This design was run with modified .lib files in place of the original ASAP7 PDK's. Gate delays, capacitances and power were changed (see the excerpt below), so these are not the results of the original ASAP7. The PDK's .lef, .gds and wire RC files are unchanged.

==> src/rtl/membus_pkg.sv <==
// Shared widths, FSM states and the per-master request bundle for the memory-bus arbiter.
package membus_pkg;

    localparam int unsigned MA_W  = 15;
    localparam int unsigned SEL_W = 4;
    localparam int unsigned MB_W  = 36;

    typedef enum logic [1:0] {
        StIdle,
        StAddr,
        StData
    } state_e;

    // Everything a master drives towards memory, bundled so one select picks it all.
    typedef struct packed {
        logic             rq_cyc;
        logic             rd_rq;
        logic             wr_rq;
        logic [MA_W-1:0]  ma;
        logic [SEL_W-1:0] sel;
        logic             fmc_select;
        logic             wr_rs;
        logic [MB_W-1:0]  mb_out;
    } membus_req_t;

endpackage

==> src/rtl/membus_mux.sv <==
// Owner-select of the request/address/data path. The bus side is zero whenever the
// port is not owned, since downstream modules OR all masters together.
module membus_mux
    import membus_pkg::*;
(
    input  logic            owner,
    input  logic            busy,
    input  logic            addr_phase,
    input  logic            data_phase,
    input  membus_req_t     m0_req,
    input  membus_req_t     m1_req,
    input  logic            bus_addr_ack,
    input  logic            bus_rd_rs,
    input  logic [MB_W-1:0] bus_mb_in,
    output membus_req_t     bus_req,
    output logic            own_rq_cyc,
    output logic            own_wr_rs,
    output logic [1:0]      addr_ack,
    output logic [1:0]      rd_rs,
    output logic [MB_W-1:0] m0_mb_in,
    output logic [MB_W-1:0] m1_mb_in
);

    membus_req_t own_req;

    assign own_req    = owner ? m1_req : m0_req;
    assign own_rq_cyc = own_req.rq_cyc;
    assign own_wr_rs  = own_req.wr_rs;

    // Master -> memory: request/address held while owned, write data only in the data phase.
    always_comb begin
        bus_req = '0;
        if (busy) begin
            bus_req.rq_cyc     = own_req.rq_cyc;
            bus_req.rd_rq      = own_req.rd_rq;
            bus_req.wr_rq      = own_req.wr_rq;
            bus_req.ma         = own_req.ma;
            bus_req.sel        = own_req.sel;
            bus_req.fmc_select = own_req.fmc_select;
        end
        if (data_phase) begin
            bus_req.wr_rs  = own_req.wr_rs;
            bus_req.mb_out = own_req.mb_out;
        end
    end

    // Memory -> master: responses steered to the owner only, in the phase they belong to.
    always_comb begin
        addr_ack = '0;
        rd_rs    = '0;
        m0_mb_in = '0;
        m1_mb_in = '0;
        if (addr_phase) begin
            addr_ack[owner] = bus_addr_ack;
        end
        if (data_phase) begin
            rd_rs[owner] = bus_rd_rs;
            if (owner) begin
                m1_mb_in = bus_mb_in;
            end else begin
                m0_mb_in = bus_mb_in;
            end
        end
    end

endmodule

==> src/rtl/membus_arb2.sv <==
// Two-master arbiter for one memory-bus port: grants one master per memory cycle,
// tracks it through address acknowledge and restart, and flags non-existent memory.
module membus_arb2
    import membus_pkg::*;
#(
    parameter int unsigned TIMEOUT = 64,
    parameter bit          RR      = 1'b1
) (
    input  logic             clk,
    input  logic             reset,
    input  logic             m0_rq_cyc,
    input  logic             m1_rq_cyc,
    input  logic             m0_rd_rq,
    input  logic             m1_rd_rq,
    input  logic             m0_wr_rq,
    input  logic             m1_wr_rq,
    input  logic [MA_W-1:0]  m0_ma,
    input  logic [MA_W-1:0]  m1_ma,
    input  logic [SEL_W-1:0] m0_sel,
    input  logic [SEL_W-1:0] m1_sel,
    input  logic             m0_fmc_select,
    input  logic             m1_fmc_select,
    input  logic             m0_wr_rs,
    input  logic             m1_wr_rs,
    input  logic [MB_W-1:0]  m0_mb_out,
    input  logic [MB_W-1:0]  m1_mb_out,
    output logic             m0_addr_ack,
    output logic             m1_addr_ack,
    output logic             m0_rd_rs,
    output logic             m1_rd_rs,
    output logic [MB_W-1:0]  m0_mb_in,
    output logic [MB_W-1:0]  m1_mb_in,
    output logic             m0_nxm,
    output logic             m1_nxm,
    output logic             bus_rq_cyc,
    output logic             bus_rd_rq,
    output logic             bus_wr_rq,
    output logic             bus_wr_rs,
    output logic [MA_W-1:0]  bus_ma,
    output logic [SEL_W-1:0] bus_sel,
    output logic             bus_fmc_select,
    output logic [MB_W-1:0]  bus_mb_out,
    input  logic             bus_addr_ack,
    input  logic             bus_rd_rs,
    input  logic [MB_W-1:0]  bus_mb_in,
    output logic             busy,
    output logic             owner
);

    localparam int unsigned      CNT_W    = 8;
    localparam logic [CNT_W-1:0] CNT_LAST = CNT_W'(TIMEOUT - 1);

    state_e           state_q, state_d;
    logic             owner_q, owner_d;
    logic             last_q, last_d;
    logic [CNT_W-1:0] cnt_q, cnt_d;
    logic             cyc_rd_q, cyc_rd_d;
    logic             cyc_wr_q, cyc_wr_d;
    logic             rd_seen_q, rd_seen_d;
    logic [1:0]       nxm_q, nxm_d;

    logic        grant;
    logic        cyc_done;
    logic        own_rq_cyc;
    logic        own_wr_rs;
    logic [1:0]  addr_ack;
    logic [1:0]  rd_rs;
    membus_req_t m0_req, m1_req, bus_req;

    assign m0_req = '{rq_cyc: m0_rq_cyc, rd_rq: m0_rd_rq, wr_rq: m0_wr_rq, ma: m0_ma,
                      sel: m0_sel, fmc_select: m0_fmc_select, wr_rs: m0_wr_rs,
                      mb_out: m0_mb_out};
    assign m1_req = '{rq_cyc: m1_rq_cyc, rd_rq: m1_rd_rq, wr_rq: m1_wr_rq, ma: m1_ma,
                      sel: m1_sel, fmc_select: m1_fmc_select, wr_rs: m1_wr_rs,
                      mb_out: m1_mb_out};

    membus_mux u_mux (
        .owner        (owner_q),
        .busy         (state_q != StIdle),
        .addr_phase   (state_q == StAddr),
        .data_phase   (state_q == StData),
        .m0_req       (m0_req),
        .m1_req       (m1_req),
        .bus_addr_ack (bus_addr_ack),
        .bus_rd_rs    (bus_rd_rs),
        .bus_mb_in    (bus_mb_in),
        .bus_req      (bus_req),
        .own_rq_cyc   (own_rq_cyc),
        .own_wr_rs    (own_wr_rs),
        .addr_ack     (addr_ack),
        .rd_rs        (rd_rs),
        .m0_mb_in     (m0_mb_in),
        .m1_mb_in     (m1_mb_in)
    );

    // Winner among current requesters; a tie alternates (RR) or favours master 0.
    always_comb begin
        if (m0_rq_cyc && m1_rq_cyc) begin
            grant = RR ? !last_q : 1'b0;
        end else begin
            grant = m1_rq_cyc;
        end
    end

    // Cycle completion by type; a read-modify-write needs rd_rs seen on an earlier cycle.
    always_comb begin
        case ({cyc_rd_q, cyc_wr_q})
            2'b10:   cyc_done = bus_rd_rs;
            2'b01:   cyc_done = own_wr_rs;
            2'b11:   cyc_done = own_wr_rs && rd_seen_q;
            // A cycle requesting neither read nor write has nothing to wait for.
            default: cyc_done = 1'b1;
        endcase
    end

    // Next-state logic for the grant/address/data sequence and the timeout counter.
    always_comb begin
        state_d   = state_q;
        owner_d   = owner_q;
        last_d    = last_q;
        cnt_d     = cnt_q;
        cyc_rd_d  = cyc_rd_q;
        cyc_wr_d  = cyc_wr_q;
        rd_seen_d = rd_seen_q;
        nxm_d     = '0;
        unique case (state_q)
            StIdle: begin
                if (m0_rq_cyc || m1_rq_cyc) begin
                    state_d   = StAddr;
                    owner_d   = grant;
                    cnt_d     = '0;
                    cyc_rd_d  = grant ? m1_rd_rq : m0_rd_rq;
                    cyc_wr_d  = grant ? m1_wr_rq : m0_wr_rq;
                    rd_seen_d = 1'b0;
                end
            end
            StAddr: begin
                if (bus_addr_ack) begin
                    state_d = StData;
                    cnt_d   = '0;
                end else if (!own_rq_cyc) begin
                    state_d = StIdle;
                end else if (cnt_q == CNT_LAST) begin
                    state_d        = StIdle;
                    nxm_d[owner_q] = 1'b1;
                end else begin
                    cnt_d = cnt_q + 1'b1;
                end
            end
            StData: begin
                if (bus_rd_rs) begin
                    rd_seen_d = 1'b1;
                end
                if (cyc_done) begin
                    state_d = StIdle;
                    last_d  = owner_q;
                end
            end
            default: state_d = StIdle;
        endcase
    end

    // State register; reset abandons any cycle in flight.
    always_ff @(posedge clk) begin
        if (reset) begin
            state_q   <= StIdle;
            owner_q   <= 1'b0;
            last_q    <= 1'b1;
            cnt_q     <= '0;
            cyc_rd_q  <= 1'b0;
            cyc_wr_q  <= 1'b0;
            rd_seen_q <= 1'b0;
            nxm_q     <= '0;
        end else begin
            state_q   <= state_d;
            owner_q   <= owner_d;
            last_q    <= last_d;
            cnt_q     <= cnt_d;
            cyc_rd_q  <= cyc_rd_d;
            cyc_wr_q  <= cyc_wr_d;
            rd_seen_q <= rd_seen_d;
            nxm_q     <= nxm_d;
        end
    end

    assign busy           = (state_q != StIdle);
    assign owner          = owner_q;
    assign m0_addr_ack    = addr_ack[0];
    assign m1_addr_ack    = addr_ack[1];
    assign m0_rd_rs       = rd_rs[0];
    assign m1_rd_rs       = rd_rs[1];
    assign m0_nxm         = nxm_q[0];
    assign m1_nxm         = nxm_q[1];
    assign bus_rq_cyc     = bus_req.rq_cyc;
    assign bus_rd_rq      = bus_req.rd_rq;
    assign bus_wr_rq      = bus_req.wr_rq;
    assign bus_wr_rs      = bus_req.wr_rs;
    assign bus_ma         = bus_req.ma;
    assign bus_sel        = bus_req.sel;
    assign bus_fmc_select = bus_req.fmc_select;
    assign bus_mb_out     = bus_req.mb_out;

endmodule

==> config.mk <==
export PLATFORM = asap7
export DESIGN_NAME = membus_arb2
export DESIGN_NICKNAME = d
export VERILOG_FILES = /design/src/rtl/membus_pkg.sv /design/src/rtl/membus_mux.sv /design/src/rtl/membus_arb2.sv
export SDC_FILE = /design/constraint.sdc
export NUM_CORES = 1
export LEC_CHECK = 0
export BUFFER_PORTS_ARGS = -buffer_cell BUFx2_ASAP7_75t_R
export CORE_MARGIN = 1
export CORE_UTILIZATION = 45
export CORNER = TC
export DETAILED_ROUTE_END_ITERATION = 10
export HOLD_SLACK_MARGIN = 3.0
export PLACE_DENSITY = 0.95
export SKIP_CTS_REPAIR_TIMING = 1
export SLEW_MARGIN = 20
export SYNTH_ARGS = -nofsm -noshare
export SYNTH_HDL_FRONTEND = slang
export SYNTH_SLANG_ARGS = --single-unit
export TC_NLDM_LIB_FILES = /design/modified/asap7sc7p5t_AO_RVT_TT_nldm_211120.lib /design/modified/asap7sc7p5t_INVBUF_RVT_TT_nldm_220122.lib /design/modified/asap7sc7p5t_OA_RVT_TT_nldm_211120.lib /design/modified/asap7sc7p5t_SIMPLE_RVT_TT_nldm_211120.lib /design/modified/asap7sc7p5t_SEQ_RVT_TT_nldm_220123.lib
==> constraint.sdc <==
# times in ps, capacitances in fF
create_clock -name clk -period 390 [get_ports clk]
set_input_delay 39 -clock clk [delete_from_list [all_inputs] [get_ports clk]]
set_output_delay 39 -clock clk [all_outputs]
set_load 1 [all_outputs]
==> asap7_excerpts/config.mk <==
# Some lines of asap7/config.mk
# The design's config.mk overrides what is set with ?=.
export DONT_USE_CELLS          = *x1p*_ASAP7* *xp*_ASAP7*
export DONT_USE_CELLS          += SDF* ICG*
export IO_PLACER_H             ?= M4
export IO_PLACER_V             ?= M5
export MIN_ROUTING_LAYER       ?= M2
export MIN_CLK_ROUTING_LAYER   ?= M4
export MAX_ROUTING_LAYER       ?= M7
==> asap7_excerpts/tech.lef <==
# Some lines of asap7/lef/asap7_tech_1x_201209.lef
LAYER M2
  TYPE ROUTING ;
  DIRECTION HORIZONTAL ;
  WIDTH 0.018 ;
  PITCH 0.045 0.036 ;
END M2
LAYER M3
  TYPE ROUTING ;
  DIRECTION VERTICAL ;
  PITCH 0.036 ;
  WIDTH 0.018 ;
END M3
LAYER M4
  TYPE ROUTING ;
  DIRECTION HORIZONTAL ;
  PITCH 0.048 ;
  WIDTH 0.024 ;
END M4
LAYER M5
  TYPE ROUTING ;
  DIRECTION VERTICAL ;
  PITCH 0.048 ;
  WIDTH 0.024 ;
END M5
LAYER M6
  TYPE ROUTING ;
  DIRECTION HORIZONTAL ;
  PITCH 0.064 ;
  WIDTH 0.032 ;
END M6
LAYER M7
  TYPE ROUTING ;
  DIRECTION VERTICAL ;
  PITCH 0.064 ;
  WIDTH 0.032 ;
  TYPE ROUTING ;
  DIRECTION VERTICAL ;
END M7
# Some lines of asap7/lef/asap7sc7p5t_28_R_1x_220121a.lef
SITE asap7sc7p5t
  CLASS CORE ;
  SIZE 0.054 BY 0.270 ;
END asap7sc7p5t
==> asap7_excerpts/setRC.tcl <==
# Some lines of asap7/setRC.tcl
# kohm/um and fF/um, for estimates until the routed wires are extracted.
set_layer_rc -layer M2 -resistance 4.62311E-02 -capacitance 1.84542E-01
set_layer_rc -layer M3 -resistance 3.63251E-02 -capacitance 1.53955E-01
set_layer_rc -layer M4 -resistance 2.03083E-02 -capacitance 1.89434E-01
set_layer_rc -layer M5 -resistance 1.93005E-02 -capacitance 1.71593E-01
set_layer_rc -layer M6 -resistance 1.18619E-02 -capacitance 1.76146E-01
set_layer_rc -layer M7 -resistance 1.25311E-02 -capacitance 1.47030E-01
set_wire_rc -signal -resistance 3.23151E-02 -capacitance 1.73323E-01
set_wire_rc -clock -resistance 5.13971E-02 -capacitance 1.44549E-01
==> asap7_excerpts/modified/cells.lib <==
/* Modified .lib (not the original ASAP7 values) */
/* An excerpt, not the whole library; the values are the modified ones that the flow read. It holds,
   for a selection of cell families, the type with the most instances after synthesis of run 1. Some
   cells of the worst setup path after synthesis of run 1 are included. Some of that path's arcs
   have their delay table, with only the index points near the path's slews and loads. Where several
   tables fit an arc's edges, the slowest sets its delay; tables that set no delay on this path are
   left out. Further tables are examples, with their first few index points only. Units and nominal
   conditions, the same in each file, are given once. Everything else is left out. */
/* /design/modified/asap7sc7p5t_AO_RVT_TT_nldm_211120.lib (modified) */
library (asap7sc7p5t_AO_RVT_TT_nldm_211120) {
  delay_model : table_lookup;
  capacitive_load_unit (1,ff);
  leakage_power_unit : "1pW";
  time_unit : "1ps";
  voltage_unit : "1V";
  nom_voltage : 0.7;
  lu_table_template (delay_template_7x7_x1) {
    variable_1 : input_net_transition;
    variable_2 : total_output_net_capacitance;
  }
  power_lut_template (power_template_7x7_x1) {
    variable_1 : input_transition_time;
    variable_2 : total_output_net_capacitance;
  }
  cell (AO21x1_ASAP7_75t_R) {
    area : 0.08748;
    leakage_power () {
      value : 115.266;
    }
    pin (Y) {
      direction : output;
      function : "(A1 * A2) + (B)";
      internal_power () {
        related_pin : "B";
        when : "(!A1 * !A2)";
        rise_power (power_template_7x7_x1) {
          index_1 ("5, 10, 20");
          index_2 ("0.72, 1.44, 2.88");
          values ( \
            "0.0909648, 0.0946134, 0.0976005", \
            "0.0872208, 0.0906633, 0.0937602", \
            "0.0835524, 0.0864537, 0.0903618" \
          );
        }
      }
    }
    pin (A1) {
      direction : input;
      capacitance : 0.4337;
      rise_capacitance : 0.4337;
      fall_capacitance : 0.427034;
    }
    pin (A2) {
      direction : input;
      capacitance : 0.444616;
      rise_capacitance : 0.444616;
      fall_capacitance : 0.444296;
    }
    pin (B) {
      direction : input;
      capacitance : 0.445175;
      rise_capacitance : 0.440318;
      fall_capacitance : 0.445175;
    }
  }
  cell (AO221x1_ASAP7_75t_R) {
    area : 0.1458;
    pin (Y) {
      direction : output;
      function : "(A1 * A2) + (B1 * B2) + (C)";
      timing () {
        related_pin : "A2";
        timing_sense : positive_unate;
        timing_type : combinational;
        when : "(A1 * B1 * !B2 * !C)";
        cell_fall (delay_template_7x7_x1) {
          index_1 ("5, 10, 20, 40");
          index_2 ("0.72, 1.44");
          values ( \
            "39.1511, 43.8974", \
            "40.8741, 45.6538", \
            "43.8368, 48.6229", \
            "49.0029, 53.8057" \
          );
        }
      }
    }
    pin (A1) {
      direction : input;
      capacitance : 0.36809;
      rise_capacitance : 0.362638;
      fall_capacitance : 0.36809;
    }
    pin (A2) {
      direction : input;
      capacitance : 0.341333;
      rise_capacitance : 0.339606;
      fall_capacitance : 0.341333;
    }
    pin (B1) {
      direction : input;
      capacitance : 0.403912;
      rise_capacitance : 0.403763;
      fall_capacitance : 0.403912;
    }
    pin (B2) {
      direction : input;
      capacitance : 0.378264;
      rise_capacitance : 0.378264;
      fall_capacitance : 0.373936;
    }
    pin (C) {
      direction : input;
      capacitance : 0.375693;
      rise_capacitance : 0.370697;
      fall_capacitance : 0.375693;
    }
  }
}
/* /design/modified/asap7sc7p5t_INVBUF_RVT_TT_nldm_220122.lib (modified) */
library (asap7sc7p5t_INVBUF_RVT_TT_nldm_211120) {
  lu_table_template (delay_template_7x7_x1) {
    variable_1 : input_net_transition;
    variable_2 : total_output_net_capacitance;
  }
  power_lut_template (power_template_7x7_x1) {
    variable_1 : input_transition_time;
    variable_2 : total_output_net_capacitance;
  }
  cell (BUFx2_ASAP7_75t_R) {
    area : 0.0729;
    leakage_power () {
      value : 180.082;
    }
    pin (Y) {
      direction : output;
      function : "A";
      internal_power () {
        related_pin : "A";
        rise_power (power_template_7x7_x1) {
          index_1 ("5, 10");
          index_2 ("1.44, 2.88, 5.76");
          values ( \
            "0.147724, 0.154788, 0.161168", \
            "0.144626, 0.151104, 0.158328" \
          );
        }
      }
    }
    pin (A) {
      direction : input;
      capacitance : 0.395366;
      rise_capacitance : 0.395366;
      fall_capacitance : 0.39533;
    }
  }
  cell (BUFx3_ASAP7_75t_R) {
    area : 0.08748;
    pin (Y) {
      direction : output;
      function : "A";
      timing () {
        related_pin : "A";
        timing_sense : positive_unate;
        timing_type : combinational;
        cell_fall (delay_template_7x7_x1) {
          index_1 ("5, 10, 20");
          index_2 ("1.44, 2.88");
          values ( \
            "13.478, 15.282", \
            "14.8496, 16.6588", \
            "17.8382, 19.6315" \
          );
        }
      }
    }
    pin (A) {
      direction : input;
      capacitance : 0.465897;
      rise_capacitance : 0.465897;
      fall_capacitance : 0.465879;
    }
  }
  cell (INVx1_ASAP7_75t_R) {
    area : 0.04374;
    leakage_power () {
      value : 43.485;
    }
    pin (Y) {
      direction : output;
      function : "!A";
      timing () {
        related_pin : "A";
        timing_sense : negative_unate;
        timing_type : combinational;
        cell_rise (delay_template_7x7_x1) {
          index_1 ("5, 10");
          index_2 ("0.72, 1.44, 2.88");
          values ( \
            "7.52879, 10.727, 16.9773", \
            "9.4823, 12.6613, 18.8711" \
          );
        }
      }
    }
    pin (A) {
      direction : input;
      capacitance : 0.440149;
      rise_capacitance : 0.440149;
      fall_capacitance : 0.439949;
    }
  }
}
/* /design/modified/asap7sc7p5t_OA_RVT_TT_nldm_211120.lib (modified) */
library (asap7sc7p5t_OA_RVT_TT_nldm_211120) {
  lu_table_template (delay_template_7x7_x1) {
    variable_1 : input_net_transition;
    variable_2 : total_output_net_capacitance;
  }
  cell (OA211x2_ASAP7_75t_R) {
    area : 0.11664;
    leakage_power () {
      value : 126.757;
    }
    pin (Y) {
      direction : output;
      function : "(A1 * B * C) + (A2 * B * C)";
      timing () {
        related_pin : "A1";
        timing_sense : positive_unate;
        timing_type : combinational;
        cell_rise (delay_template_7x7_x1) {
          index_1 ("5, 10, 20");
          index_2 ("1.44, 2.88, 5.76");
          values ( \
            "31.78, 36.8377, 45.2819", \
            "33.4822, 38.5461, 46.9804", \
            "37.2211, 42.2668, 50.6761" \
          );
        }
      }
    }
    pin (A1) {
      direction : input;
      capacitance : 0.361188;
      rise_capacitance : 0.357511;
      fall_capacitance : 0.361188;
    }
    pin (A2) {
      direction : input;
      capacitance : 0.382512;
      rise_capacitance : 0.382322;
      fall_capacitance : 0.382512;
    }
    pin (B) {
      direction : input;
      capacitance : 0.291421;
      rise_capacitance : 0.291421;
      fall_capacitance : 0.286786;
    }
    pin (C) {
      direction : input;
      capacitance : 0.299296;
      rise_capacitance : 0.299296;
      fall_capacitance : 0.292933;
    }
  }
}
/* /design/modified/asap7sc7p5t_SIMPLE_RVT_TT_nldm_211120.lib (modified) */
library (asap7sc7p5t_SIMPLE_RVT_TT_nldm_211120) {
  lu_table_template (delay_template_7x7_x1) {
    variable_1 : input_net_transition;
    variable_2 : total_output_net_capacitance;
  }
  power_lut_template (power_template_7x7_x1) {
    variable_1 : input_transition_time;
    variable_2 : total_output_net_capacitance;
  }
  cell (AND2x2_ASAP7_75t_R) {
    area : 0.08748;
    leakage_power () {
      value : 155.777;
    }
    pin (Y) {
      direction : output;
      function : "(A * B)";
      internal_power () {
        related_pin : "B";
        rise_power (power_template_7x7_x1) {
          index_1 ("5, 10");
          index_2 ("1.44, 2.88");
          values ( \
            "0.140078, 0.146419", \
            "0.137372, 0.143644" \
          );
        }
      }
    }
    pin (A) {
      direction : input;
      capacitance : 0.352828;
      rise_capacitance : 0.352828;
      fall_capacitance : 0.343175;
    }
    pin (B) {
      direction : input;
      capacitance : 0.384215;
      rise_capacitance : 0.383998;
      fall_capacitance : 0.384215;
    }
  }
  cell (AND3x2_ASAP7_75t_R) {
    area : 0.10206;
    pin (Y) {
      direction : output;
      function : "(A * B * C)";
      timing () {
        related_pin : "B";
        timing_sense : positive_unate;
        timing_type : combinational;
        cell_fall (delay_template_7x7_x1) {
          index_1 ("10, 20, 40");
          index_2 ("1.44, 2.88, 5.76");
          values ( \
            "17.3392, 19.9412, 24.6478", \
            "20.636, 23.3157, 28.0324", \
            "26.2673, 29.0519, 33.8309" \
          );
        }
      }
    }
    pin (A) {
      direction : input;
      capacitance : 0.431034;
      rise_capacitance : 0.430091;
      fall_capacitance : 0.431034;
    }
    pin (B) {
      direction : input;
      capacitance : 0.402088;
      rise_capacitance : 0.402088;
      fall_capacitance : 0.393739;
    }
    pin (C) {
      direction : input;
      capacitance : 0.426403;
      rise_capacitance : 0.426403;
      fall_capacitance : 0.417462;
    }
  }
  cell (NAND2x1_ASAP7_75t_R) {
    area : 0.08748;
    leakage_power () {
      value : 60.2154;
    }
    pin (Y) {
      direction : output;
      function : "(!A) + (!B)";
      timing () {
        related_pin : "A";
        timing_sense : negative_unate;
        timing_type : combinational;
        cell_rise (delay_template_7x7_x1) {
          index_1 ("5, 10, 20");
          index_2 ("0.72, 1.44, 2.88");
          values ( \
            "8.71676, 11.2067, 16.0632", \
            "10.1577, 12.7294, 17.5696", \
            "13.2306, 15.7538, 20.654" \
          );
        }
      }
    }
    pin (A) {
      direction : input;
      capacitance : 0.851557;
      rise_capacitance : 0.851557;
      fall_capacitance : 0.820415;
    }
    pin (B) {
      direction : input;
      capacitance : 0.851685;
      rise_capacitance : 0.850405;
      fall_capacitance : 0.851685;
    }
  }
  cell (NOR2x1_ASAP7_75t_R) {
    area : 0.08748;
    leakage_power () {
      value : 69.7534;
    }
    pin (Y) {
      direction : output;
      function : "(!A * !B)";
      timing () {
        related_pin : "A";
        timing_sense : negative_unate;
        timing_type : combinational;
        cell_rise (delay_template_7x7_x1) {
          index_1 ("5, 10");
          index_2 ("0.72, 1.44");
          values ( \
            "10.0658, 13.1087", \
            "11.6966, 14.7635" \
          );
        }
      }
    }
    pin (A) {
      direction : input;
      capacitance : 0.700952;
      rise_capacitance : 0.67462;
      fall_capacitance : 0.700952;
    }
    pin (B) {
      direction : input;
      capacitance : 0.712026;
      rise_capacitance : 0.712026;
      fall_capacitance : 0.710297;
    }
  }
  cell (OR3x1_ASAP7_75t_R) {
    area : 0.08748;
    leakage_power () {
      value : 95.8229;
    }
    pin (Y) {
      direction : output;
      function : "(A) + (B) + (C)";
    }
    pin (A) {
      direction : input;
      capacitance : 0.490952;
      rise_capacitance : 0.490952;
      fall_capacitance : 0.489212;
    }
    pin (B) {
      direction : input;
      capacitance : 0.459041;
      rise_capacitance : 0.449647;
      fall_capacitance : 0.459041;
    }
    pin (C) {
      direction : input;
      capacitance : 0.459279;
      rise_capacitance : 0.449008;
      fall_capacitance : 0.459279;
    }
  }
  cell (OR5x1_ASAP7_75t_R) {
    area : 0.11664;
    pin (Y) {
      direction : output;
      function : "(A) + (B) + (C) + (D) + (E)";
      timing () {
        related_pin : "E";
        timing_sense : positive_unate;
        timing_type : combinational;
        cell_fall (delay_template_7x7_x1) {
          index_1 ("40, 80");
          index_2 ("1.44, 2.88");
          values ( \
            "53.9378, 60.9166", \
            "58.6717, 65.748" \
          );
        }
      }
    }
    pin (A) {
      direction : input;
      capacitance : 0.428829;
      rise_capacitance : 0.428829;
      fall_capacitance : 0.427697;
    }
    pin (B) {
      direction : input;
      capacitance : 0.389824;
      rise_capacitance : 0.380269;
      fall_capacitance : 0.389824;
    }
    pin (C) {
      direction : input;
      capacitance : 0.388445;
      rise_capacitance : 0.378617;
      fall_capacitance : 0.388445;
    }
    pin (D) {
      direction : input;
      capacitance : 0.388968;
      rise_capacitance : 0.379344;
      fall_capacitance : 0.388968;
    }
    pin (E) {
      direction : input;
      capacitance : 0.419934;
      rise_capacitance : 0.409612;
      fall_capacitance : 0.419934;
    }
  }
}
/* /design/modified/asap7sc7p5t_SEQ_RVT_TT_nldm_220123.lib (modified) */
library (asap7sc7p5t_SEQ_RVT_TT_nldm_220123) {
  lu_table_template (delay_template_7x7) {
    variable_1 : input_net_transition;
    variable_2 : total_output_net_capacitance;
  }
  cell (DFFHQNx1_ASAP7_75t_R) {
    area : 0.2916;
    leakage_power () {
      value : 186.087;
    }
    pin (QN) {
      direction : output;
      function : "IQN";
      timing () {
        related_pin : "CLK";
        timing_sense : non_unate;
        timing_type : rising_edge;
        cell_fall (delay_template_7x7) {
          index_1 ("5, 10, 20");
          index_2 ("2.88, 5.76");
          values ( \
            "70.7339, 85.6454", \
            "72.8197, 87.7318", \
            "76.7452, 91.6609" \
          );
        }
      }
    }
    pin (CLK) {
      direction : input;
      capacitance : 0.450999;
      rise_capacitance : 0.450744;
      fall_capacitance : 0.450999;
    }
    pin (D) {
      direction : input;
      capacitance : 0.530881;
      rise_capacitance : 0.530881;
      fall_capacitance : 0.527921;
    }
    ff (IQN,IQNN) {
      clocked_on : "CLK";
      next_state : "!D";
    }
  }
}
The following results are with the modified .lib, not the original.
Word level (Yosys, flattened, before mapping)
Cells that the tools add are included.
{"block": "classes", "add_sub_neg": 1, "magnitude_cmp": 2, "n_eq_ne": 12, "n_mux": 29, "n_bitwise": 5, "reduce_logical": 15}
{"cell": "$mux W36", "n": 4}
{"cell": "$mux W60", "n": 1}
{"cell": "$mux W37", "n": 1}
{"cell": "$mux W8", "n": 4}
{"cell": "$mux W23", "n": 1}
{"cell": "$pmux W8 S2", "n": 1}
{"cell": "$mux W2", "n": 7}
{"cell": "$add A8 B1 Y8 const B", "n": 1}
{"cell": "$eq A8 B6 Y1 const B", "n": 1}
{"cell": "$eq A2 B2 Y1 const B", "n": 3}
{"cell": "$mux W1", "n": 6}
{"cell": "$ne A2 B2 Y1 const B", "n": 3}
{"cell": "$ne A3 B3 Y1 const B", "n": 2}
{"cell": "$pmux W2 S3", "n": 1}
{"cell": "$reduce_and A3 Y1", "n": 2}
{"cell": "$reduce_bool A2 Y1", "n": 3}
{"cell": "$reduce_or A5 Y1", "n": 1}
{"cell": "$and A2 B2 Y2", "n": 2}
{"cell": "$eq A2 B1 Y1 const B", "n": 2}
{"cell": "$ne A4 B4 Y1 const B", "n": 1}
{"cell": "$reduce_and A2 Y1", "n": 2}
{"cell": "$reduce_and A4 Y1", "n": 1}
{"cell": "$logic_and A1 B1 Y1", "n": 3}
{"cell": "$not A1 Y1", "n": 3}
{"cell": "8 further kinds", "n": 8}
{"block": "word_totals", "ff_bits": 17, "input_bits": 160, "output_inout_bits": 140, "word_cells": 72}

Longest topological paths before layout
Gate-level depths: netlist of run 1.
{"block": "logic_depth", "word_depth": 6, "depth_mapped": 7, "ltp_nobuf": 5}

Modules after synthesis
From an unflattened synthesis of run 1, not the netlist that was laid out.
{"block": "unflattened", "hier_cells": 493, "area_unflattened_um2": 50.082}
{"module": "membus_mux", "instances": 1, "cells_each": 371, "area_per_inst_um2": 36.056, "seq_area_each_um2": 0.000}
{"module": "membus_arb2", "instances": 1, "cells_each": 122, "area_per_inst_um2": 14.026, "seq_area_each_um2": 4.957}

Least setup slack after synthesis of run 1
OpenSTA, ideal clock, no wires.
{"block": "synth_path", "path_type": "register to register", "start": "register cnt_q[0]", "end": "register cnt_q[6]", "arrival_time_ps": 265.8, "t_required_ps": 384.3, "path_slack_ps": 118.5, "stages_incl_launch_ff": 7, "path_cell_list": "DFFHQNx1 -> OR5x1 -> OR2x2 -> OR4x1 -> AND3x2 -> AO221x1 -> BUFx3"}
{"block": "synth_between", "elab_chain_cells": 5, "elab_cells_between_ends": 8, "cone_classes": "1 x add/sub; 2 x eq/ne; 4 x mux; 1 x reduce/logical"}
{"item": "from (decl)", "line": "membus_arb2.sv:56", "rtl": "logic [CNT_W-1:0] cnt_q, cnt_d;"}
{"item": "from (signal assigned)", "line": "membus_arb2.sv:178", "rtl": "cnt_q <= cnt_d;"}
{"item": "$add A8 B1 Y8", "line": "membus_arb2.sv:147", "rtl": "cnt_d = cnt_q + 1'b1;"}
{"item": "$mux W8", "line": "membus_arb2.sv:143", "rtl": "end else if (cnt_q == CNT_LAST) begin"}
{"item": "$mux W8", "line": "membus_arb2.sv:141", "rtl": "end else if (!own_rq_cyc) begin"}
{"item": "$mux W8", "line": "membus_arb2.sv:138", "rtl": "if (bus_addr_ack) begin"}
{"item": "$pmux W8 S2", "line": "membus_arb2.sv:126", "rtl": "unique case (state_q)"}
Several ways; a longest one is shown, not always the timed one. The select of a mux whose other input is x is not followed.
A chain may end at the register's enable or synchronous reset.

Final worst setup path of run 1
{"block": "layout_path", "start": "register owner_q (netlist: owner)", "end": "output port bus_wr_rs"}
{"block": "layout_between", "elab_chain_cells": 2}
{"item": "from (decl)", "line": "membus_arb2.sv:54", "rtl": "logic owner_q, owner_d;"}
{"item": "from (signal assigned)", "line": "membus_arb2.sv:176", "rtl": "owner_q <= owner_d;"}
{"item": "$mux W60", "line": "membus_mux.sv:26", "rtl": "assign own_req = owner ? m1_req : m0_req;"}
{"item": "$mux W37", "line": "membus_mux.sv:41", "rtl": "if (data_phase) begin"}
{"item": "to (decl)", "line": "membus_arb2.sv:38", "rtl": "output logic bus_wr_rs,"}
No other way between the ends.

The excerpt's cells in the synthesized netlist of run 1
{"lib_cell": "AND2x2", "n": 127, "area_um2": 11.110}
{"lib_cell": "BUFx2", "n": 120, "area_um2": 8.748}
{"lib_cell": "AO21x1", "n": 63, "area_um2": 5.511}
{"lib_cell": "INVx1", "n": 18, "area_um2": 0.787}
{"lib_cell": "DFFHQNx1", "n": 17, "area_um2": 4.957}
{"lib_cell": "NOR2x1", "n": 11, "area_um2": 0.962}
{"lib_cell": "OA211x2", "n": 7, "area_um2": 0.816}
{"lib_cell": "NAND2x1", "n": 6, "area_um2": 0.525}
{"lib_cell": "OR3x1", "n": 6, "area_um2": 0.525}
{"lib_cell": "AO221x1", "n": 3, "area_um2": 0.437}
{"lib_cell": "BUFx3", "n": 3, "area_um2": 0.262}
{"lib_cell": "AND3x2", "n": 2, "area_um2": 0.204}
{"lib_cell": "OR5x1", "n": 1, "area_um2": 0.117}
{"lib_cell": "types not in the excerpt (11)", "n": 112, "area_um2": 10.745}
{"lib_cell": "total", "n": 496, "area_um2": 45.708}

Cell delays on the worst setup path before layout of run 1
OpenSTA, ideal clock, no wires.
{"block": "synth_path_start", "path_type": "register to register", "launch_clock_arrival_ps": 0.0}
{"lib_cell": "DFFHQNx1", "arc": "CLK to QN", "edges": "rise to fall", "input_transition_ps": 0.0, "output_load_fF": 3.38, "arc_delay_ps": 71.3, "out_arrival_ps": 71.3}
{"lib_cell": "OR5x1", "arc": "E to Y", "edges": "fall to fall", "input_transition_ps": 45.8, "output_load_fF": 1.58, "arc_delay_ps": 55.3, "out_arrival_ps": 126.6}
{"lib_cell": "OR2x2", "arc": "B to Y", "edges": "fall to fall", "input_transition_ps": 21.9, "output_load_fF": 1.69, "arc_delay_ps": 27.3, "out_arrival_ps": 153.9}
{"lib_cell": "OR4x1", "arc": "D to Y", "edges": "fall to fall", "input_transition_ps": 11.9, "output_load_fF": 0.79, "arc_delay_ps": 36.9, "out_arrival_ps": 190.8}
{"lib_cell": "AND3x2", "arc": "B to Y", "edges": "fall to fall", "input_transition_ps": 13.9, "output_load_fF": 2.49, "arc_delay_ps": 20.6, "out_arrival_ps": 211.3}
{"lib_cell": "AO221x1", "arc": "A2 to Y", "edges": "fall to fall", "input_transition_ps": 11.4, "output_load_fF": 0.47, "arc_delay_ps": 39.6, "out_arrival_ps": 250.9}
{"lib_cell": "BUFx3", "arc": "A to Y", "edges": "fall to fall", "input_transition_ps": 14.0, "output_load_fF": 0.53, "arc_delay_ps": 14.9, "out_arrival_ps": 265.8}
{"block": "synth_path_end", "arrival_time_ps": 265.8, "t_required_ps": 384.3, "path_slack_ps": 118.5}

The following results are with the modified .lib, not the original.
==> flow_summary.ini, run 1 <==
[sta]
setup_tns_ps = 0
final.min_clock_period_ps = 351
skew_ps = 2.24
finalCritPeriodShare = 0.900
max_freq_mhz = 2850
grt_setup_unrepaired = no
hold_viol = 0
finalSetupViolations = 0
slew_headroom = 0.421
maxSlewViolCount = 0
worstMarginPinSlew_ps = 185

[cells_and_area]
register_area_sq_um = 4.97
fin_util = 0.610
layout_commonest_cell = BUFx2
fin_nets = 841
drive_above_1_share = 0.672
area_growth_pct = 34.0
multi_input_area_sq_um = 30.7
finalInstanceArea_sq_um = 61.2
diodes = 0
layout_common_cells = BUFx2, AND2x2, AND3x1
nFillCells = 533

[routing]
drcViolationCount = 0
vias_per_cell = 6.60
postRouteAntennaNets = 0
vias = 4978
drtIter0Drc = 99
wl_per_cell_um = 2.05
dr.pass1.iters = 4
routed_wl_um = 1550

[pwr]
vdd_drop_max_mv = 1.29
leakage_nw = 72.4
powerDensity_nw_per_um2 = 2690

[logic_synthesis]
synth_seq_cells = 17
synth.area.top_cells = AND2x2, BUFx2, AND3x1
yosysTopAreaCell = AND2x2
synth_cell_types = 24
synth_comb_area_leader = simple AND/OR/NAND/NOR gates
synthCells = 496
netlist_area_sq_um = 45.7
yosysTopAreaCellShare = 0.243
synth_nets = 656
synth_xor_area_frac = 0
ys_warn_count = 1
ys_seq_area_frac = 0.108
avgSynthCellArea_sq_um = 0.0922
synthAdderAreaFrac = 0
yosys.area_share.simple = 0.474
synth_compound_area_frac = 0.197

[setup_path]
cp.depth = 5
crit_required_ps = 351
cp.arrival_ps = 312
cp_cell_sequence = INVx2, BUFx6f, AO21x1, AND2x2, BUFx2
cp_num_buf_inv = 3
cp-start-kind = register
r2r_cells = 6
worst_setup_path_end_kind = output port
path_class = register to output port
critical-path-top-delay-family = flip-flops
cp_max_fo = 101
max_stage_delay_ps = 78
cp_slowest_cell = DFFHQNx2

[grt]
grt_max_degree = 102
grt_pass1_wl_um = 2360
first_global_vias = 4899
grt_overflow = 0
grt_usage = 0.122

[place]
dp_hpwl_um = 1330
portBuffers = 299
place_area_sq_um = 61.0
gp_congestion = 0.587

[clock_tree]
clkTransAtPathRegs_ps = 23
clockRootBuffer = BUFx2
clk_latency_ps = 35
cts_buffers = 3
cts_tree = done
clock-sinks = 17
h-tree-depth = 1
clock_path_buffers = 2

[floorplan]
die_h_um = 12.1
initial_core_util = 0.456
core_sq_um = 100
die_width_um = 12.1
io_pins = 300
rows = 37
die_area_sq_um = 146

[flow_run]
cap_violations = 0

[hold_path]
hp-class = primary input to register
min_path_cells = 2

[outcome]
status = completed
==> cells in the mapped netlist (all sizes together) <==
cell and number:
AO21 64, OR5 1, OR3 6, INV 18
OA211 7, NAND2 6, BUF 124, OA21 4
AOI21 4, AND2 127, OR2 5, OR4 1
OAI21 5, AO211 2, AND3 84, AO221 3
NOR2 11, DFFHQN 17, AO32 2, AND4 5
==> area by class of cell <==
type                       count  area share
clock buffer                   3     0.00357
clock inverter                 1    0.000714
inverter                      18      0.0131
multi-input combinational    337       0.501
sequential                    17      0.0812
tap                           74      0.0352
timing repair buffer         304       0.365
==> metal layers <==
layer  GRT usage  wire, um  vias up
M2         0.228       466     2431
M3         0.249       711      460
M6             0         0        0
M4        0.0667       238      159
M5        0.0503       132        0
M7             0         0        -
M1             -         -     1928
==> where the power goes <==
part	leakage [nW]	switching (W)	internal [W]	total, W
combinational	69.1	0.0000450	0.0000611	0.000106
sequential	3.08	0.00000198	0.0000345	0.0000365
clock	0.292	0.0000153	0.00000712	0.0000224
total	72.4	0.0000622	0.000103	0.000165
==> flip-flops by register name (all words and copies together), names as in the netlist <==
register and flops:
cnt_q 8, cyc_rd_q 1, cyc_wr_q 1, last_q 1
nxm_q 2, owner 1, rd_seen_q 1, state_q 2
==> metrics by stage <==
step	hold slack (ps)	power [W]	cells	setup slack, ps
3_5_place_dp	60.0	0.000144	750	104
2_1_floorplan	51.2	0.000108	496	118
5_1_grt	15.9	0.000173	754	54.6
3_3_place_gp	59.9	0.000141	750	115
4_1_cts	17.2	0.000165	754	68.4
6_report	17.5	0.000165	754	38.9
==> final timing paths <==
path                to  slack, ps      start
max reg2reg     last_q         67      owner
max          bus_wr_rs         39      owner
min reg2reg  rd_seen_q         89  rd_seen_q
min           nxm_q[1]         17  m1_rq_cyc
==> kinds of logic (layout without fill, tap and decap cells) <==
family          after synthesis  in the layout
compound gates               91             91
buf+inv                     142            326
flops                        17             17
simple gates                246            246
==> worst reg2reg max path: stages, from the launching register on <==
cell and delay, ps:
DFFHQNx2 78, INVx2 13, BUFx6f 22, AO21x1 126, AOI21x1 27, OR3x1 21
AO21x1 25
(Power assumes the default switching activity.)
==> run 2: changes to the inputs <==
BUFFER_PORTS_ARGS = default   (was -buffer_cell BUFx2_ASAP7_75t_R)
DONT_BUFFER_PORTS = 1   (was default)
PLACE_DENSITY = 0.73   (was 0.95)
SLEW_MARGIN = default   (was 20)
The following results are with the modified .lib, not the original.
==> run 2 against run 1 <==
Final cell count fell by 39%. Non-clock buffer count fell by 297. Clock power barely moved. Cell area fell by 35%. Critical path depth fell by 1. Global-route usage fell by 3.0 points. Clock skew rose by 0.13 ps. Fmax fell by 1.2%. Flip-flop and latch count did not move. Setup slack got worse by 4.2 ps. Largest power group unchanged.
==> flow_summary.ini, run 2 (synthesis gave the netlist of run 1 again) <==
[floorplan]
die_width_um = 12.1
initial_core_util = 0.456
io_pins = 300
core_sq_um = 100
rows = 37
die_h_um = 12.1
die_area_sq_um = 146

[clock_tree]
clock_path_buffers = 2
clkTransAtPathRegs_ps = 23
clock-sinks = 17
cts_buffers = 3
clockRootBuffer = BUFx2
clk_latency_ps = 34
cts_tree = done
h-tree-depth = 1

[routing]
wl_m3_um = 455
route.m4.wl_um = 275
postRouteAntennaNets = 0
wl_m2_um = 387
drcViolationCount = 0
vias_per_cell = 8.09
vias = 3699
drtIter0Drc = 79
dr.pass1.iters = 4
routed_wl_um = 1250
wl_per_cell_um = 2.74

[cells_and_area]
top_register = cnt_q
diodes = 0
largest_reg_flops = 8
layout_commonest_cell = AND2x2
layout_common_cells = AND2x2, AND3x1, AO21x1
nFillCells = 481
fin_nets = 544
drive_above_1_share = 0.418
area_growth_pct = -13.5
largest_registers = cnt_q x8, nxm_q x2, state_q x2

[pwr]
leakage_nw = 35.1
vdd_drop_max_mv = 1.04
powerDensity_nw_per_um2 = 3230

[setup_path]
worst_setup_path_end_kind = output port
cp_slowest_cell = DFFHQNx2
cp_cell_sequence = BUFx3, AND2x2, AO21x1, AND2x2
cp.arrival_ps = 316
rrSetupSlack_ps = 88
cp-start-kind = register
cp_num_buf_inv = 1
max_stage_delay_ps = 108
critPathLaunch = owner
critical-path-top-delay-family = flip-flops
crit_path_frequent_cell = AND2x2
crit_required_ps = 351
path_class = register to output port
cp_max_fo = 81
r2r-start = owner

[sta]
final.min_clock_period_ps = 355
hold_viol = 0
grt_setup_unrepaired = no
maxSlewViolCount = 0
finalCritPeriodShare = 0.911
whs_ps = 8.82
worstMarginPinSlew_ps = 144
slew_headroom = 0.550
skew_ps = 2.36
max_freq_mhz = 2810
setup_tns_ps = 0
finalSetupViolations = 0

[place]
portBuffers = 0
dp_hpwl_um = 1050
gp_congestion = 0.570

[grt]
first_global_vias = 3293
grt_overflow = 0
grt_max_degree = 102
grt_usage = 0.0915
grt_pass1_wl_um = 1750

[outcome]
status = completed

[hold_path]
hp-class = primary input to register
hold_start = reset

[flow_run]
cap_violations = 0
==> run 2: cell count changes in the layout (fill, tap and decap cells not counted) <==
| cell | delta |
|---|---|
| BUFx2 | -297 |
| BUFx6f | -1 |
| BUFx3 | +1 |
==> run 2: path summary, 6_finish.rpt <==
check                   end  cells past startpoint
max          bus_mb_out[18]                      4
min                  last_q                      1
max reg2reg        cnt_q[1]                      5
min reg2reg       rd_seen_q                      2
==> run 2: metal layers <==
metal,track usage,part of all wire,vias up
M5,0.0450,0.10,2
M3,0.148,0.36,469
M1,-,-,1334
M4,0.0754,0.22,142
M2,0.190,0.31,1752
M7,0,0,-
M6,0,0.0024,0
==> run 2: final cells by class <==
type / instances / area (sq um) / area share
Timing Repair Buffer: 7 / 0.642 / 0.0162
Clock buffer: 3 / 0.219 / 0.00553
Tap cell: 74 / 2.16 / 0.0546
Clock inverter: 1 / 0.0437 / 0.00111
Multi-Input combinational cell: 337 / 30.7 / 0.776
Sequential cell: 17 / 4.97 / 0.126
Inverter: 18 / 0.802 / 0.0203
==> run 2: stage by stage <==
step           cells  setup slack, ps   util  instance area, sq um  power, W
2_1_floorplan    496              118      -                  45.7  0.000108
3_3_place_gp     451             91.6  0.390                  39.1  0.000105
3_5_place_dp     451             86.2  0.390                  39.1  0.000106
5_1_grt          457             28.0  0.394                  39.5  0.000134
6_report         457             34.7  0.394                  39.5  0.000128
4_1_cts          455             45.9  0.392                  39.4  0.000128
==> run 2: worst reg2reg max path, stage by stage (launching register included) <==
cell and delay [ps]:
DFFHQNx2 108, AND2x2 37, AO21x2 40, OAI21x1 31, OA211x2 43, AO211x2 30
==> run 2: power breakdown <==
group / total, W / internal (W) / switching (W)
Clock: 0.0000224 / 0.00000713 / 0.0000152
Sequential: 0.0000371 / 0.0000345 / 0.00000268
Combinational: 0.0000683 / 0.0000353 / 0.0000330
Total: 0.000128 / 0.0000769 / 0.0000509
==> run 3: changes to the inputs <==
CORE_ASPECT_RATIO = 1.4   (was default)
The following results are with the modified .lib, not the original.
==> run 3 against run 2 <==
Die area increased by 0.38%. Worst hold slack lost 4.1 ps. Power increased by 4.8%. Register-to-register slack gained 18 ps. Fmax up 2.6%. Combinational power about the same. Core utilization rose by 1.1 points. Non-clock buffer count fell by 2. Setup slack improved by 9.2 ps. Cell area is 0.89% higher.
==> flow_summary.ini, run 3 (synthesis gave the netlist of run 1 again) <==
[flow_run]
cap_violations = 0

[pwr]
clockPowerShare = 0.216
powerDensity_nw_per_um2 = 3360
p_sw_w = 0.0000516
pwr-share-seq = 0.274
pwr-share-comb = 0.511
leakage_nw = 35.2
p_int_w = 0.0000824
vdd_drop_max_mv = 0.946
swShare = 0.385

[setup_path]
rrSetupSlack_ps = 107
critical-path-top-delay-family = flip-flops
crit_required_ps = 351
cp_num_buf_inv = 1
cp_max_fo = 97
cp_slowest_cell = DFFHQNx2
r2r_cells = 5
worst_setup_path_end_kind = output port
cp_cell_sequence = BUFx3, AND2x2, AO21x1, AND2x2
r2r_end = cnt_q[1]
cp-start-kind = register
max_stage_delay_ps = 76
crit_path_frequent_cell = AND2x2
r2r-start = cnt_q[0]
path_class = register to output port
cp.arrival_ps = 307

[sta]
grt_setup_unrepaired = no
slew_headroom = 0.381
final.min_clock_period_ps = 346
maxSlewViolCount = 0
hold_viol = 0
setup_tns_ps = 0
max_freq_mhz = 2890
worstMarginPinSlew_ps = 198
finalCritPeriodShare = 0.888
skew_ps = 2.25
finalSetupViolations = 0

[clock_tree]
clock-sinks = 17
h-tree-depth = 1
clkTransAtPathRegs_ps = 17
cts_tree = done
clockRootBuffer = BUFx4
cts_buffers = 3
clock_path_buffers = 2
clk_latency_ps = 41

[cells_and_area]
diodes = 0
layout_commonest_cell = AND2x2
largest_reg_flops = 8
area_growth_pct = -12.8
layout.cells.non_filler = 467
largest_registers = cnt_q x8, nxm_q x2, state_q x2
drive_above_1_share = 0.417
nFillCells = 481
top_register = cnt_q
layout_common_cells = AND2x2, AND3x1, AO21x1
fin_nets = 542

[place]
portBuffers = 0
gp_congestion = 0.568
dp_hpwl_um = 1010
placed_cells = 461

[floorplan]
die_area_sq_um = 146
die_h_um = 13.9
initial_core_util = 0.464
io_pins = 300
die_width_um = 10.5
rows = 43
core_sq_um = 98.4

[routing]
route.m4.wl_um = 271
postRouteAntennaNets = 0
dr.pass1.iters = 3
wl_m3_um = 486
vias_per_cell = 7.67
highest_layer = M5
vias = 3581
routed_wl_um = 1210
wl_per_cell_um = 2.60
drcViolationCount = 0
wl_m2_um = 311
drtIter0Drc = 60

[hold_path]
hold_start = reset
holdPathEnd = last_q
min_path_cells = 1
hp-class = primary input to register

[grt]
grt_max_degree = 114
first_global_vias = 3340
grt_overflow = 0
grt_usage = 0.0904
grt_pass1_wl_um = 1740

[outcome]
status = completed
[run 3: changes by cell type in the layout (fill, tap and decap cells not counted), sizes merged]
| cell | before | now |
|---|---|---|
| BUF | 10 | 8 |
[run 3: power groups by stage]
| stage | sequential (W) | combinational, W | clock (W) |
|---|---|---|---|
| floorplan | 0.0000370 | 0.0000715 | 0 |
| global placement | 0.0000377 | 0.0000667 | 0 |
| detailed placement | 0.0000377 | 0.0000680 | 0 |
| CTS | 0.0000366 | 0.0000682 | 0.0000291 |
| global route | 0.0000367 | 0.0000726 | 0.0000306 |
| finish | 0.0000366 | 0.0000684 | 0.0000289 |
[run 3: stage by stage]
| step | util | hold slack, ps | setup WS [ps] | total power (W) | cell area (sq um) |
|---|---|---|---|---|---|
| finish | 0.405 | 4.68 | 43.8 | 0.000134 | 39.9 |
| global route | 0.405 | 4.84 | 49.7 | 0.000140 | 39.9 |
| CTS | 0.404 | -10.5 | 73.4 | 0.000134 | 39.7 |
| detailed placement | 0.400 | 34.9 | 89.8 | 0.000106 | 39.4 |
| global placement | 0.400 | 34.8 | 96.9 | 0.000104 | 39.4 |
| floorplan | - | 51.2 | 118 | 0.000108 | 45.7 |
[run 3: layout make-up]
cell class | count | area (sq um) | area share
clock buffers | 3 | 0.306 | 0.00768
clock inverters | 1 | 0.0729 | 0.00183
inverters | 18 | 0.802 | 0.0201
multi-input cells | 337 | 30.7 | 0.770
flip-flops and latches | 17 | 4.97 | 0.125
well taps | 86 | 2.51 | 0.0629
repair buffers | 5 | 0.525 | 0.0132
[run 3: metal layers]
layer | GRT usage | vias to the layer above
M4 | 0.0760 | 144
M6 | 0 | 0
M7 | 0 | -
M2 | 0.154 | 1690
M1 | - | 1330
M5 | 0.0509 | 0
M3 | 0.168 | 417
[run 3: how the worst max path moves through the flow]
stage	start	end	slack, ps	cells after the start
after floorplan	cnt_q[0]	cnt_q[6]	118	6
after global placement	owner	last_q	97	6
after detailed placement	owner	last_q	90	6
after CTS	owner	bus_wr_rs	73	4
after global routing	owner	bus_mb_out[14]	50	4
final	owner	bus_mb_out[14]	44	4
